$ cat config.mk
export PLATFORM = asap7
export DESIGN_NAME = cell_frame_sequencer
export DESIGN_NICKNAME = d
export VERILOG_FILES = /design/src/rtl/cell_frame_sequencer.sv
export SDC_FILE = /design/constraint.sdc
export NUM_CORES = 1
export LEC_CHECK = 0
export BUFFER_PORTS_ARGS = -buffer_cell BUFx2_ASAP7_75t_R
export CORE_MARGIN = 1
export CORE_UTILIZATION = 57
export CORNER = BC
export CTS_CLUSTER_SIZE = 10
export DETAILED_ROUTE_END_ITERATION = 8
export PLACE_DENSITY = 0.95
export SLEW_MARGIN = 20
export SYNTH_ARGS = -nofsm -noshare
export SYNTH_HDL_FRONTEND = slang
export SYNTH_SLANG_ARGS = --single-unit
export TNS_END_PERCENT = 10
$ cat constraint.sdc
# times in ps, capacitances in fF
create_clock -name clock -period 450 [get_ports clock]
set_input_delay 90 -clock clock [delete_from_list [all_inputs] [get_ports clock]]
set_output_delay 90 -clock clock [all_outputs]
set_load 2 [all_outputs]
$ cat src/rtl/cell_frame_sequencer.sv
// Walks every cell of a WIDTH x HEIGHT grid once per accepted frame_start,
// fetching each cell's color from a source and writing it to a matrix display.
module cell_frame_sequencer #(
    parameter int WIDTH    = 20,
    parameter int HEIGHT   = 15,
    parameter int B_WIDTH  = 5,
    parameter int B_HEIGHT = 4,
    parameter int B_VGA    = 4
) (
    input  logic                  clock,
    input  logic                  reset,
    input  logic                  enable,
    input  logic                  frame_start,
    output logic                  px_req,
    output logic [B_WIDTH-1:0]    req_x,
    output logic [B_HEIGHT-1:0]   req_y,
    input  logic                  px_valid,
    input  logic [3*B_VGA-1:0]    px_rgb,
    output logic [3*B_VGA-1:0]    cell_rgb,
    output logic [B_WIDTH-1:0]    cell_x,
    output logic [B_HEIGHT-1:0]   cell_y,
    output logic                  cell_en,
    output logic                  update,
    output logic                  busy,
    output logic [7:0]            overrun_count
);

    localparam logic [B_WIDTH-1:0]  LAST_X = B_WIDTH'(WIDTH - 1);
    localparam logic [B_HEIGHT-1:0] LAST_Y = B_HEIGHT'(HEIGHT - 1);

    typedef enum logic [1:0] {
        S_IDLE,
        S_REQ,
        S_WRITE,
        S_DONE
    } state_t;

    state_t                state_q, state_d;
    logic [B_WIDTH-1:0]    x_q, x_d;
    logic [B_HEIGHT-1:0]   y_q, y_d;
    logic [B_WIDTH-1:0]    cx_q, cx_d;
    logic [B_HEIGHT-1:0]   cy_q, cy_d;
    logic [3*B_VGA-1:0]    rgb_q, rgb_d;
    logic [7:0]            ovr_q, ovr_d;

    function automatic logic [7:0] sat_inc8(input logic [7:0] v);
        if (v == 8'hFF) begin
            return v;
        end
        return v + 8'd1;
    endfunction

    always_comb begin
        state_d = state_q;
        x_d     = x_q;
        y_d     = y_q;
        cx_d    = cx_q;
        cy_d    = cy_q;
        rgb_d   = rgb_q;
        ovr_d   = ovr_q;

        unique case (state_q)
            S_IDLE: begin
                if (frame_start && enable) begin
                    x_d     = '0;
                    y_d     = '0;
                    state_d = S_REQ;
                end
            end
            S_REQ: begin
                if (px_valid) begin
                    rgb_d   = px_rgb;
                    cx_d    = x_q;
                    cy_d    = y_q;
                    state_d = S_WRITE;
                end
            end
            S_WRITE: begin
                // The last cell leaves the counters parked so they never wrap.
                if (x_q == LAST_X) begin
                    if (y_q == LAST_Y) begin
                        state_d = S_DONE;
                    end else begin
                        x_d     = '0;
                        y_d     = y_q + 1'b1;
                        state_d = S_REQ;
                    end
                end else begin
                    x_d     = x_q + 1'b1;
                    state_d = S_REQ;
                end
            end
            S_DONE: begin
                state_d = S_IDLE;
            end
            default: begin
                state_d = S_IDLE;
            end
        endcase

        // Any start request seen outside IDLE (including DONE) is an overrun.
        if (frame_start && (state_q != S_IDLE)) begin
            ovr_d = sat_inc8(ovr_q);
        end
    end

    always_ff @(posedge clock) begin
        if (reset) begin
            state_q <= S_IDLE;
            x_q     <= '0;
            y_q     <= '0;
            cx_q    <= '0;
            cy_q    <= '0;
            rgb_q   <= '0;
            ovr_q   <= '0;
        end else begin
            state_q <= state_d;
            x_q     <= x_d;
            y_q     <= y_d;
            cx_q    <= cx_d;
            cy_q    <= cy_d;
            rgb_q   <= rgb_d;
            ovr_q   <= ovr_d;
        end
    end

    assign px_req        = (state_q == S_REQ);
    assign cell_en       = (state_q == S_WRITE);
    assign update        = (state_q == S_DONE);
    assign busy          = (state_q != S_IDLE);
    assign req_x         = x_q;
    assign req_y         = y_q;
    assign cell_x        = cx_q;
    assign cell_y        = cy_q;
    assign cell_rgb      = rgb_q;
    assign overrun_count = ovr_q;

endmodule
==> impl_metrics.py, run 1 <==
metrics = {
    "routing": {
        "detail_route.wl_per_cell_um": 1.56,
        "via_count": 2001,
        "drt_iter0_markers": 57,
        "remaining_drc_errors": 0,
        "dr.pass1.iters": 3,
        "vias_per_cell": 6.23,
        "wirelength_um": 501,
        "final_antenna_net_count": 0,
    },
    "clocking": {
        "path_clk_slew_ps": 25,
        "cts_setup_buffers": 0,
        "hold_buffers": 0,
        "cts_tree": "built",
        "ctsHtreeMaxLevel": 2,
        "clk_latency_ps": 39,
        "cts-root-buf": "BUFx2",
        "cts_resized": 0,
        "ctsLongestPathBuffers": 2,
        "cts_buffers": 5,
        "cts_num_sinks": 40,
    },
    "outcome": {
        "status": "completed",
    },
    "timing": {
        "setup_violations": 0,
        "rsz0062_at_grt": "false",
        "skew_ps": 3.06,
        "clock.fmax_mhz": 3520,
        "period_minus_slack_ps": 284,
        "report.final.slew_viol_count": 0,
        "slew_headroom": 0.530,
        "finalHoldViolCount": 0,
        "layout_setup_ws_ps": 166,
        "period_share": 0.632,
        "setup_tns_ps": 0,
        "worstMarginPinSlew_ps": 150,
    },
    "die": {
        "start_util": 0.583,
        "dieWidth_um": 8.85,
        "num_rows": 25,
        "die_h_um": 8.85,
        "fp.coreArea_um2": 45.9,
        "io_pins": 59,
        "dieArea_um2": 78.3,
    },
    "synth": {
        "yosysUniqueCellTypes": 24,
        "synth_ff_type": "DFFHQNx1",
        "synth_top_cell_by_area": "DFFHQNx1",
        "postSynthCellCount": 216,
        "synth_top_area_frac": 0.436,
        "synthTopCellsByArea": "DFFHQNx1 44%, OA211x2 11%, INVx1 7.0%, NAND2x1 5.6%, OR2x2 4.9%",
        "synth_most_common_cell": "INVx1",
        "synth.avg_cell_area_um2": 0.124,
        "yosys-top-cells-count": "43 x INVx1, 40 x DFFHQNx1, 26 x OA211x2",
        "ys_ff_latch": 40,
        "syn_nets": 233,
        "synthesis.area_um2": 26.8,
        "ys_async_sr_fraction": 0,
        "synth_warnings": 1,
        "ys_seq_area_frac": 0.436,
    },
    "pwr": {
        "p_leak_nw": 20.8,
        "pwr-share-clk": 0.308,
        "power.density_nw_per_um2": 7540,
        "peakVddDrop_uv": 1730,
        "swShare": 0.240,
        "p_total_mw": 0.244,
        "p_seq_frac": 0.578,
        "internal-power_mw": 0.185,
        "power_frac_comb": 0.114,
        "p_switching_mw": 0.0584,
    },
    "worst_setup_path": {
        "path_delay_family": "buffers and inverters",
        "worstPathMaxFanout": 9,
        "max_stage_delay_ps": 58,
        "cp_slowest_cell": "DFFHQNx1",
        "start_kind": "flop",
        "worstPathArrival_ps": 194,
        "endpoint_kind": "output port",
        "worstSetupPathType": "flop to output port",
        "cp_cell_sequence": "INVx1, NAND2x1, INVx2, BUFx2",
        "regToRegSetupSlack_ps": 231,
        "crit_buf_inv": 3,
        "worstPathRequired_ps": 360,
    },
    "final_layout": {
        "multiInputGateArea_um2": 12.3,
        "fin_area_um2": 32.3,
        "synthToLayoutAreaGrowth_pct": 20.8,
        "final_nets": 288,
        "nFillCells": 234,
        "layout-drive-gt1-share": 0.458,
        "insertedDiodeCount": 0,
        "regArea_um2": 11.7,
        "fin_util": 0.703,
    },
    "place": {
        "place_congestion": 0.502,
        "port_buffers": 58,
        "placed_cell_area_um2": 31.6,
        "post-place-ws_ps": 193,
        "hpwl_um": 387,
    },
    "global_routing": {
        "grt_pass1_vias": 1840,
        "grt_max_degree": 34,
        "grt_pass1_wl_um": 816,
        "grt-ovfl-total": 0,
        "track_usage": 0.0813,
    },
    "hold_path": {
        "hold_class": "flop to flop",
    },
    "run": {
        "maxCapViolCount": 0,
    },
}
cell type report:
class / count / share of cell area
Timing Repair Buffer: 58 / 0.131
Multi-Input combinational cell: 121 / 0.380
Clock buffer: 7 / 0.0208
Tap cell: 50 / 0.0451
Sequential cell: 40 / 0.361
Inverter: 45 / 0.0618
cell usage in the layout, fill, tap and decap left out, drive strengths merged, types with 4 or more instances in the layout:
| master | netlist | final |
|---|---|---|
| BUF | 10 | 65 |
| AND2 | 5 | 5 |
| NAND2 | 17 | 17 |
| NOR2 | 9 | 9 |
| OR2 | 15 | 15 |
| AND3 | 7 | 7 |
| OA21 | 8 | 8 |
| OA211 | 26 | 26 |
| INV | 45 | 45 |
| AOI21 | 4 | 4 |
| OR3 | 9 | 9 |
| DFFHQN | 40 | 40 |
| AO21 | 5 | 5 |
per-stage QoR:
step | hold WS [ps] | std cells
2_1_floorplan | 45.1 | 216
3_3_place_gp | 46.6 | 314
6_report | 47.8 | 321
3_5_place_dp | 46.8 | 314
4_1_cts | 48.0 | 321
5_1_grt | 49.3 | 321
flip-flops by register name, indices dropped and copies added (netlist names):
name	count
req_y	4
cell_y	4
req_x	5
state_q	2
overrun_count	8
cell_rgb	12
cell_x	5
power by group through the flow:
stage	registers (mW)	clock network [mW]	logic (mW)
after floorplan	0.146	0	0.0203
after global placement	0.146	0	0.0277
after detailed placement	0.146	0	0.0280
after CTS	0.141	0.0757	0.0280
after global routing	0.141	0.0789	0.0292
final	0.141	0.0751	0.0279
worst paths after layout:
path,from,to,cells past startpoint
worst max register to register,state_q[1]$_SDFFE_PP0P_,cell_rgb[11]$_SDFFE_PP0P_,4
worst min register to register,req_y[0]$_SDFFE_PP0P_,req_y[0]$_SDFFE_PP0P_,1
worst max-delay path,state_q[1]$_SDFFE_PP0P_,cell_en,4
worst min-delay path,req_y[0]$_SDFFE_PP0P_,req_y[0]$_SDFFE_PP0P_,1
worst reg2reg max path: stages, from the launching register on:
cell	delay [ps]
DFFHQNx1	58
INVx1	19
OR3x1	71
OR2x2	45
OA211x2	26
per-layer routing:
layer	GRT usage	vias to the layer above	routed length, µm
M6	0	0	0
M5	0.0335	0	26
M4	0.0351	30	57
M7	0	-	0
M1	-	815	-
M2	0.177	1036	194
M3	0.152	120	223
cell families after synthesis:
family | Yosys count | share of synthesized area
AND/OR/NAND/NOR | 70 | 0.238
buffers and inverters | 55 | 0.105
AO/OA/AOI/OAI | 48 | 0.204
flip-flops | 40 | 0.436
XOR/XNOR | 3 | 0.0180
No activity file was read; power rests on OpenSTA's default activity.
==> inputs of run 2 (changes only) <==
- ABC_AREA: default -> 1
- CORE_UTILIZATION: 57 -> 54
- PLACE_DENSITY: 0.95 -> 0.93
- clock period: 450 -> 294 ps (I/O delays scaled with it)
==> run 2 against run 1 <==
Compared with the run above:
- critical path depth decreased by 2
- sequential power increased by 56%
- total power increased by 80%
- clock skew increased by 0.51 ps
- wire length increased by 7.6%
- largest cell class unchanged
- setup slack got worse by 96 ps
- global-route usage decreased by 0.45 points
- worst hold slack got worse by 12 ps
- register-to-register slack got worse by 140 ps
- combinational power increased by 89%
- sequential share of layout area decreased by 3.9 points
==> impl_metrics.py, run 2 <==
metrics = {
    "worst_setup_path": {
        "worstPathArrival_ps": 165,
        "path_delay_family": "flip-flops",
        "crit_buf_inv": 1,
        "cp_slowest_cell": "DFFHQNx1",
        "worstPathMaxFanout": 7,
        "worstPathRequired_ps": 235,
        "crit_cells": 2,
        "worst-r2r-cell-count": 4,
        "worstSetupPathType": "flop to output port",
        "cp_cell_sequence": "NOR2x2, BUFx2",
        "start_kind": "flop",
        "endpoint_kind": "output port",
        "max_stage_delay_ps": 69,
    },
    "synth": {
        "yosysUniqueCellTypes": 25,
        "synthTopCellsByArea": "DFFHQNx1 39%, NAND2x1 12%, OA211x2 8.1%, AOI21x1 6.6%, INVx1 6.4%",
        "synth.avg_cell_area_um2": 0.126,
        "synth_ff_type": "DFFHQNx1",
        "ys_ff_latch": 40,
        "yosys-top-cells-count": "44 x INVx1, 42 x NAND2x1, 40 x DFFHQNx1",
        "synthesis.area_um2": 30.2,
        "ys_seq_area_frac": 0.386,
        "synth_top_cell_by_area": "DFFHQNx1",
        "synth_warnings": 1,
        "synth_top_area_frac": 0.386,
        "synth_most_common_cell": "INVx1",
        "postSynthCellCount": 240,
        "ys_async_sr_fraction": 0,
        "syn_nets": 257,
    },
    "pwr": {
        "p_total_mw": 0.438,
        "power.density_nw_per_um2": 12100,
        "peakVddDrop_uv": 4400,
        "p_leak_nw": 21.9,
    },
    "timing": {
        "rsz0062_at_grt": "false",
        "period_minus_slack_ps": 224,
        "setup_tns_ps": 0,
        "setup_violations": 0,
        "period_share": 0.761,
        "slew_headroom": 0.588,
        "clock.fmax_mhz": 4470,
        "worstMarginPinSlew_ps": 132,
        "report.final.slew_viol_count": 0,
        "skew_ps": 3.57,
        "finalHoldViolCount": 0,
    },
    "die": {
        "start_util": 0.560,
        "io_pins": 59,
        "num_rows": 27,
        "dieArea_um2": 89.8,
        "dieWidth_um": 9.48,
        "fp.coreArea_um2": 53.9,
        "die_h_um": 9.48,
    },
    "clocking": {
        "ctsHtreeMaxLevel": 2,
        "cts_resized": 0,
        "cts_setup_buffers": 0,
        "clk_latency_ps": 40,
        "cts_buffers": 5,
        "hold_buffers": 0,
        "cts-root-buf": "BUFx2",
        "cts_num_sinks": 40,
        "cts_tree": "built",
        "ctsLongestPathBuffers": 2,
        "path_clk_slew_ps": 29,
    },
    "place": {
        "hpwl_um": 413,
        "port_buffers": 58,
        "place_congestion": 0.511,
    },
    "routing": {
        "via_count": 2149,
        "vias_per_cell": 6.14,
        "final_antenna_net_count": 0,
        "drt_iter0_markers": 41,
        "dr.pass1.iters": 4,
        "detail_route.wl_per_cell_um": 1.54,
        "remaining_drc_errors": 0,
        "wirelength_um": 539,
    },
    "final_layout": {
        "largest_reg_flops": 12,
        "nFillCells": 254,
        "layout_commonest_cell": "BUFx2",
        "layout-drive-gt1-share": 0.368,
        "synthToLayoutAreaGrowth_pct": 19.8,
        "final_cell_mix": "63 x BUFx2, 44 x INVx1, 42 x NAND2x1",
        "insertedDiodeCount": 0,
        "final_nets": 312,
    },
    "global_routing": {
        "grt_pass1_vias": 2027,
        "grt_max_degree": 43,
        "track_usage": 0.0767,
        "grt_pass1_wl_um": 893,
        "grt-ovfl-total": 0,
    },
    "run": {
        "maxCapViolCount": 0,
    },
    "hold_path": {
        "hold_depth": 2,
        "hold_class": "input port to flop",
    },
    "outcome": {
        "status": "completed",
    },
}
## run 2: cell count changes after synthesis, moves of 4 or more
cell     change
NAND2x1     +25
OR2x2       -15
AOI21x1     +13
OAI21x1      +9
OR3x1        -9
NOR2x1       +7
OA211x2      -5
AND3x1       -4
AO21x1       -4
BUFx2        -4
NOR3x1       +4
## run 2: area by class of cell
cell class,instances,area [µm²],area share
clock inverter,1,0.0729,0.00201
timing repair buffer,58,4.23,0.117
sequential,40,11.7,0.322
inverter,48,2.22,0.0612
tap,54,1.57,0.0435
multi-input combinational,142,15.4,0.425
clock buffer,7,1.04,0.0286
## run 2: per-stage QoR
stage               setup slack, ps   util  hold WS, ps  area [µm²]  std cells
finish                         70.2  0.671         35.7        36.2        350
global route                   65.7  0.671         33.7        36.2        350
CTS                            71.0  0.671         35.0        36.2        350
floorplan                       124      -         40.5        30.2        240
detailed placement             64.3  0.650         43.6        35.1        342
global placement               65.4  0.650         42.4        35.1        342
## run 2: per-layer routing
metal,share of wire,wire (µm),vias to the layer above,GRT usage
M7,0,0,-,0
M4,0.11,58,43,0.0222
M6,0,0,0,0
M1,-,-,870,-
M3,0.48,259,138,0.151
M2,0.35,186,1098,0.163
M5,0.063,34,0,0.0391
## run 2: logic make-up (layout without fill, tap and decap cells)
family / Yosys count / after routing / synth area share
buffers and inverters: 58 / 114 / 0.104
XOR/XNOR: 4 / 4 / 0.0212
AO/OA/AOI/OAI: 59 / 59 / 0.230
flip-flops: 40 / 40 / 0.386
AND/OR/NAND/NOR: 79 / 79 / 0.259
## run 2: power by group
part / switching (mW) / internal, mW
Sequential: 0.00625 / 0.213
Clock: 0.0726 / 0.0932
Combinational: 0.0292 / 0.0236
## run 2: worst paths after layout
check	start	endpoint	slack, ps
max	state_q[1]$_SDFFE_PP0P_	cell_en	70
min	px_rgb[1]	cell_rgb[1]$_SDFFE_PP0P_	36
min reg2reg	overrun_count[7]$_SDFFE_PP0P_	overrun_count[7]$_SDFFE_PP0P_	44
max reg2reg	state_q[1]$_SDFFE_PP0P_	cell_x[1]$_SDFFE_PP0P_	88
